===== config.mk =====
export PLATFORM = asap7
export DESIGN_NAME = databus_write_arbiter
export DESIGN_NICKNAME = d
export VERILOG_FILES = /design/src/rtl/databus_write_arbiter.sv
export SDC_FILE = /design/constraint.sdc
export NUM_CORES = 1
export LEC_CHECK = 0
export BUFFER_PORTS_ARGS = -buffer_cell BUFx2_ASAP7_75t_R
export CAP_MARGIN = 10
export CORE_ASPECT_RATIO = 0.7
export CORE_MARGIN = 1.2
export CORE_UTILIZATION = 44
export CORNER = TC
export CTS_CLUSTER_SIZE = 12
export DETAILED_ROUTE_END_ITERATION = 16
export PLACE_DENSITY_LB_ADDON = 0.25
export RECOVER_POWER = 50
export SETUP_SLACK_MARGIN = 15.0
export SYNTH_ARGS = -nofsm -noshare
export SYNTH_HDL_FRONTEND = slang
export SYNTH_SLANG_ARGS = --single-unit

===== constraint.sdc =====
# times in ps, capacitances in fF
create_clock -name clk_i -period 550 [get_ports clk_i]
set_clock_uncertainty 15 [all_clocks]
set_input_delay 55 -clock clk_i [delete_from_list [all_inputs] [get_ports clk_i]]
set_output_delay 55 -clock clk_i [all_outputs]
set_load 2 [all_outputs]

===== src/rtl/databus_write_arbiter.sv =====
// rtl/databus_write_arbiter.sv - round-robin, burst-locked arbiter sharing one databus write port
// Bus ownership is held from grant until a valid&ready&last beat; the finished owner drops to lowest priority.
module databus_write_arbiter #(
  parameter int NUM_REQ    = 4,
  parameter int AXI_ADDR_W = 32,
  parameter int AXI_DATA_W = 32,
  parameter int LEN_W      = 8
) (
  input  logic                                clk_i,
  input  logic                                rst_i,
  input  logic [NUM_REQ-1:0]                  req_valid_i,
  output logic [NUM_REQ-1:0]                  req_ready_o,
  output logic [NUM_REQ-1:0]                  req_last_o,
  input  logic [NUM_REQ*AXI_ADDR_W-1:0]       req_addr_i,
  input  logic [NUM_REQ*AXI_DATA_W-1:0]       req_wdata_i,
  input  logic [NUM_REQ*(AXI_DATA_W/8)-1:0]   req_wstrb_i,
  input  logic [NUM_REQ*LEN_W-1:0]            req_len_i,
  output logic                                databus_valid,
  input  logic                                databus_ready,
  output logic [AXI_ADDR_W-1:0]               databus_addr,
  output logic [AXI_DATA_W-1:0]               databus_wdata,
  output logic [AXI_DATA_W/8-1:0]             databus_wstrb,
  output logic [LEN_W-1:0]                    databus_len,
  input  logic                                databus_last,
  output logic [NUM_REQ-1:0]                  grant_o,
  output logic                                busy_o
);

  localparam int STRB_W = AXI_DATA_W / 8;
  localparam int PTR_W  = (NUM_REQ > 1) ? $clog2(NUM_REQ) : 1;

  typedef enum logic {
    IDLE   = 1'b0,
    LOCKED = 1'b1
  } state_t;

  state_t             state_q, state_d;
  logic [PTR_W-1:0]   last_q, last_d;
  logic [PTR_W-1:0]   owner_q, owner_d;
  logic [NUM_REQ-1:0] grant_q, grant_d;

  logic [PTR_W-1:0]   winner;
  logic               any_req;
  logic               locked;
  logic               owner_valid;
  logic               beat_done;

  logic [AXI_ADDR_W-1:0] sel_addr;
  logic [AXI_DATA_W-1:0] sel_wdata;
  logic [STRB_W-1:0]     sel_wstrb;
  logic [LEN_W-1:0]      sel_len;

  // Scan from last_q+1 upward; iterating downward lets the nearest candidate overwrite the rest.
  always_comb begin
    int idx;
    logic [PTR_W-1:0] idx_p;
    idx     = 0;
    idx_p   = '0;
    winner  = '0;
    any_req = 1'b0;
    for (int k = NUM_REQ; k >= 1; k--) begin
      idx   = (int'(last_q) + k) % NUM_REQ;
      idx_p = PTR_W'(idx);
      if (req_valid_i[idx_p]) begin
        winner  = idx_p;
        any_req = 1'b1;
      end
    end
  end

  always_comb begin
    sel_addr    = '0;
    sel_wdata   = '0;
    sel_wstrb   = '0;
    sel_len     = '0;
    owner_valid = 1'b0;
    for (int i = 0; i < NUM_REQ; i++) begin
      if (owner_q == PTR_W'(i)) begin
        sel_addr    = req_addr_i[i*AXI_ADDR_W +: AXI_ADDR_W];
        sel_wdata   = req_wdata_i[i*AXI_DATA_W +: AXI_DATA_W];
        sel_wstrb   = req_wstrb_i[i*STRB_W +: STRB_W];
        sel_len     = req_len_i[i*LEN_W +: LEN_W];
        owner_valid = req_valid_i[i];
      end
    end
  end

  // Every output is gated by the LOCKED state so reset clears them without waiting for a clock.
  assign locked        = (state_q == LOCKED);
  assign databus_valid = locked & owner_valid;
  assign databus_addr  = locked ? sel_addr  : '0;
  assign databus_wdata = locked ? sel_wdata : '0;
  assign databus_wstrb = locked ? sel_wstrb : '0;
  assign databus_len   = locked ? sel_len   : '0;
  assign req_ready_o   = (locked && databus_ready) ? grant_q : '0;
  assign req_last_o    = (locked && databus_last)  ? grant_q : '0;
  assign beat_done     = databus_valid & databus_ready & databus_last;
  assign grant_o       = grant_q;
  assign busy_o        = locked;

  always_comb begin
    state_d = state_q;
    last_d  = last_q;
    owner_d = owner_q;
    grant_d = grant_q;
    case (state_q)
      IDLE: begin
        if (any_req) begin
          state_d = LOCKED;
          owner_d = winner;
          grant_d = NUM_REQ'(1) << winner;
        end
      end
      LOCKED: begin
        if (beat_done) begin
          state_d = IDLE;
          last_d  = owner_q;
          grant_d = '0;
        end
      end
      default: begin
        state_d = IDLE;
        grant_d = '0;
      end
    endcase
  end

  always_ff @(posedge clk_i or posedge rst_i) begin
    if (rst_i) begin
      state_q <= IDLE;
      last_q  <= PTR_W'(NUM_REQ - 1);
      owner_q <= '0;
      grant_q <= '0;
    end else begin
      state_q <= state_d;
      last_q  <= last_d;
      owner_q <= owner_d;
      grant_q <= grant_d;
    end
  end

endmodule


==> impl_metrics.tcl, run 1 <==
set metrics [dict create \
    grt_max_degree 157 \
    layout-drive-gt1-share_pct 77.4 \
    drt_iter0_drc 159 \
    layout_min_cycle_time_ps 484 \
    die-area_um2 187 \
    period_share_pct 87.9 \
    h-tree-depth 1 \
    fmax_ghz 2.07 \
    syn_area_um2 55.5 \
    clockBufferDepth 2 \
    cts_setup_buffers 0 \
    avgSynthCellArea_um2 0.0949 \
    fin_ws_ps 66.4 \
    finalNonFillerCells 1013 \
    grt_overflow 0 \
    hp-class "primary input to asynchronous set/reset pin" \
    synth_common_cells "AO21x1, AND2x2, OA211x2, OR2x2, BUFx2" \
    dp_cells 1009 \
    yosysSeqAreaShare_pct 6.15 \
    synth_top_cell_area_share_pct 24.6 \
    crit_type "register to primary output" \
    irDropWorstVdd_uv 4270 \
    yosys-top-cells-area "AO21x1, AND2x2, OA211x2, OR2x2, BUFx2" \
    syn_inst 585 \
    synth_cell_types 24 \
    ys.flop_type "DFFASRHQNx1" \
    port_buffers 401 \
    worstPathRequired_ps 480 \
    syn_to_final_growth_pct 50.8 \
    grt_use_total_pct 14.1 \
    p_leak_nw 70.8 \
    root_buffer "BUFx4" \
    worstPathArrival_ps 414 \
    cp_slowest_stage_delay_ps 122 \
    rsz0062_at_grt "no" \
    path_common_cell "BUFx2" \
    drc 0 \
    synth_area_leader_cell "AO21x1" \
    clk_pin_slew_worst_paths_ps 15 \
    drt_wl_total_mm 2.30 \
    slew_viol_final 0 \
    io_pins 402 \
    cts_buffers 3 \
    ys_warn_count 1 \
    grt_pass1_vias 6599 \
    drt_pass1_iterations 3 \
    cap_violations 0 \
    grt_pass1_wl_mm 3.34 \
    yosysMostFrequentCell "AO21x1" \
    dp_hpwl_mm 1.90 \
    cts_sinks 9 \
    gp_congestion 0.588 \
    final_nets 1258 \
    diodes 0 \
    die_y_um 11.8 \
    insertion_delay_ps 47 \
    end_kind "primary output" \
    core_um2 122 \
    rows 34 \
    via_per_inst 6.80 \
    outcome "completed" \
    nFillCells 741 \
    cts_hold_buf 0 \
    slowest_stage "BUFx2" \
    ys_seq_elements 9 \
    pre_cts_ws_ps 169 \
    cts_tree "built" \
    worstMarginPinSlew_ps 262 \
    cp_max_fo 78 \
    cp-start-kind "register" \
    power_density_nw_per_um2 11100 \
    drtAntennaViolNets 0 \
    routedWlPerCell_um 2.27 \
    finalHoldViolations 0 \
    ys_async_sr_fraction_pct 100 \
    initial_core_util_pct 45.3 \
    multi_input_area_um2 46.8 \
    cts_resized 0 \
    seq_area_um2 3.41 \
    die_w_um 15.8 \
    vias 6891 \
    finalSetupTns_ps 0 \
    path_cells "BUFx2 -> INVx2 -> BUFx2 -> OA211x2 -> BUFx2" \
    slew_headroom_pct 18.0 \
    setup_viol 0 \
]
-- flip-flops by register name, indices dropped and copies added, names as in the netlist --
register  cells
owner_q       2
last_q        2
busy_o        1
grant_o       4
-- report_power, final --
group          total [mW]  switching, mW  internal, mW
Combinational       0.876          0.382         0.494
Sequential         0.0365        0.00747        0.0290
Clock              0.0183        0.00681        0.0115
-- cell type report --
cell class | instances | area share (%)
multi-input combinational | 500 | 55.9
tap | 68 | 2.37
inverter | 15 | 0.854
tie | 9 | 0.470
clock buffer | 4 | 0.453
sequential | 9 | 4.08
timing repair buffer | 408 | 35.8
-- worst max-delay path: cells and delay by family (launching register included) --
kind,cells,cell delay (ps)
AO/OA/AOI/OAI,1,62
flip-flops,1,60
buffers and inverters,4,230
-- metrics by stage --
step	hold WS (ps)	area (µm²)	util, %	total power, mW
finish	8.87	83.7	68.4	0.931
global route	10.4	83.7	68.4	0.967
CTS	9.25	83.7	68.4	0.929
detailed placement	58.7	83.4	68.1	0.909
global placement	57.7	83.4	68.1	0.907
floorplan	38.8	55.8	-	0.708
-- cells in the final DEF, fill, tap and decap left out, types with 6 or more instances in the layout --
master	Yosys	final
DFFASRHQNx1	9	9
AND3x1	10	10
AO21x1	156	156
TIEHIx1	1	9
BUFx2	57	404
OA21x2	6	6
INVx1	14	13
AND2x2	154	154
OR2x2	76	76
NAND2x1	6	6
OA211x2	79	79
-- cell families after synthesis --
family | count (synthesis) | synth area share [%]
AND/OR/NAND/NOR | 252 | 40.0
AO/OA/AOI/OAI | 248 | 44.4
buffers and inverters | 75 | 9.38
flip-flops | 9 | 6.15
other | 1 | 0.0788
-- metal layers --
layer  routed length, µm  up-vias  part of all wire (%)  GRT usage (%)
M1                     -     2746                     -              -
M2                   610     3176                    27           24.8
M3                   838      695                    36           22.5
M4                   518      270                    23           12.8
M5                   332        2                    14           10.6
M6                     0        2                     0              0
M7                     0        -                     0              0
-- worst paths after layout --
kind / startpoint / endpoint / slack, ps / cells past startpoint
worst max-delay path: owner_q[0]$_DFFE_PP0P_ / databus_addr[0] / 66 / 5
worst min-delay path: rst_i / grant_o[1]$_DFFE_PP0P_ / 9 / 2
worst max register to register: owner_q[0]$_DFFE_PP0P_ / owner_q[0]$_DFFE_PP0P_ / 184 / 5
worst min register to register: grant_o[2]$_DFFE_PP0P_ / grant_o[2]$_DFFE_PP0P_ / 58 / 2
max in group asynchronous: rst_i / last_q[1]$_DFFE_PP1P_ / 467 / 2
min in group clk_i: req_valid_i[2] / busy_o$_DFF_PP0_ / 54 / 3
No activity file was read; power rests on OpenSTA's default activity.
==> run 2: changes to the inputs <==
CELL_PAD_IN_SITES_DETAIL_PLACEMENT = 0   (was not set)
CELL_PAD_IN_SITES_GLOBAL_PLACEMENT = 2   (was not set)
CORE_UTILIZATION = 21   (was 44)
==> run 2 against run 1 <==
Compared with the run above:
- first-iteration DRC count is 10% lower
- via count is 1.5% higher
- sequential power is 1% higher
- routed wire length is 16% higher
- register-to-register slack worse by 9.8 ps
- combinational power is 0.6% higher
- maximum frequency is 1.5% higher
- die area is 87% higher
- utilization is 35 points lower
- count of clock-buffer cells in the layout stayed put
- critical path depth is 1 higher
- critical endpoint is now databus_len[7]
==> impl_metrics.tcl, run 2 (synthesis gave the netlist of run 1 again) <==
set metrics [dict create \
    r2r_start "owner_q[1]$_DFFE_PP0P_" \
    die_w_um 21.8 \
    diodes 0 \
    cp-start-kind "register" \
    die-area_um2 349 \
    hp-class "primary input to asynchronous set/reset pin" \
    cp_max_fo 76 \
    rsz0062_at_grt "no" \
    worstPathArrival_ps 406 \
    routedWlPerCell_um 2.55 \
    dp_cells 1039 \
    core_um2 256 \
    fmax_ghz 2.10 \
    place_area_um2 84.3 \
    syn_to_final_growth_pct 52.7 \
    final_util_pct 33.0 \
    whs_ps 9.54 \
    drt_iter0_drc 143 \
    cts_hold_buf 0 \
    startpoint "owner_q[1]$_DFFE_PP0P_" \
    r2r_slack_ps 174 \
    worstPathRequired_ps 480 \
    period_share_pct 86.6 \
    power_density_nw_per_um2 11100 \
    reg2regPathDepth 6 \
    via_per_inst 6.71 \
    slew_headroom_pct 32.0 \
    clockBufferDepth 2 \
    finalNonFillerCells 1043 \
    p_leak_nw 71.1 \
    seq_area_um2 3.41 \
    grt_pass1_wl_mm 3.85 \
    setup_viol 0 \
    port_buffers 401 \
    cts_setup_buffers 0 \
    power.total_mw 0.943 \
    dr_wl_m4_um 403 \
    insertion_delay_ps 48 \
    grt_max_degree 157 \
    h-tree-depth 1 \
    vias 6997 \
    cts_buffers 3 \
    multi_input_area_um2 46.8 \
    grt_overflow 0 \
    initial_core_util_pct 21.6 \
    drc 0 \
    fin_area_um2 84.7 \
    drt_wl_total_mm 2.66 \
    fin_ws_ps 73.5 \
    grt_use_total_pct 8.66 \
    layout_min_cycle_time_ps 476 \
    clk_pin_slew_worst_paths_ps 16 \
    end_kind "primary output" \
    final_nets 1258 \
    crit_type "register to primary output" \
    die_y_um 16 \
    slew_viol_final 0 \
    outcome "completed" \
    largest_reg_flops 4 \
    worstMarginPinSlew_ps 218 \
    root_buffer "BUFx4" \
    gp_congestion 0.562 \
    finalHoldViolations 0 \
    irDropWorstVdd_uv 4270 \
    cts_resized 0 \
    grt_pass1_vias 6738 \
    finalSetupTns_ps 0 \
    dp_hpwl_mm 2.11 \
    cap_violations 0 \
    layout_commonest_cell "BUFx2" \
    wl_m2_um 851 \
    m3_length_um 931 \
    io_pins 402 \
    rows 49 \
    cts_sinks 9 \
    drt_pass1_iterations 4 \
    layout-drive-gt1-share_pct 77.4 \
    final_cell_mix "BUFx2, AO21x1, AND2x2" \
    drtAntennaViolNets 0 \
    cts_tree "built" \
    pre_cts_ws_ps 158 \
    nFillCells 1429 \
]
run 2: layout make-up:
class                      count  share of cell area (%)
multi-input combinational    500                    55.3
timing repair buffer         408                    35.4
sequential                     9                    4.03
tap                           98                    3.37
inverter                      15                   0.843
clock buffer                   4                   0.602
tie                            9                   0.465
run 2: layer usage:
metal	global-route usage, %	part of all wire [%]
M2	15.8	32
M3	12.8	35
M4	6.65	15
M5	8.66	18
M6	0	0
M7	0	0
run 2: final timing paths:
| path | end |
|---|---|
| hold reg to reg | grant_o[3]$_DFFE_PP0P_ |
| min in group clk_i | busy_o$_DFF_PP0_ |
| setup / recovery | databus_len[7] |
| max in group asynchronous | last_q[0]$_DFFE_PP1P_ |
| setup reg to reg | grant_o[2]$_DFFE_PP0P_ |
| hold / removal | busy_o$_DFF_PP0_ |
run 2: worst max-delay path, cell delays in order (launching register included):
cell,delay [ps]
DFFASRHQNx1,72
INVx4,54
BUFx2,86
AO21x1,46
OR2x2,24
OA211x2,35
BUFx2,25
run 2: power by group:
part	switching (mW)	internal, mW	total [mW]
registers	0.00802	0.0290	0.0370
logic	0.386	0.494	0.881
clock network	0.00804	0.0174	0.0254
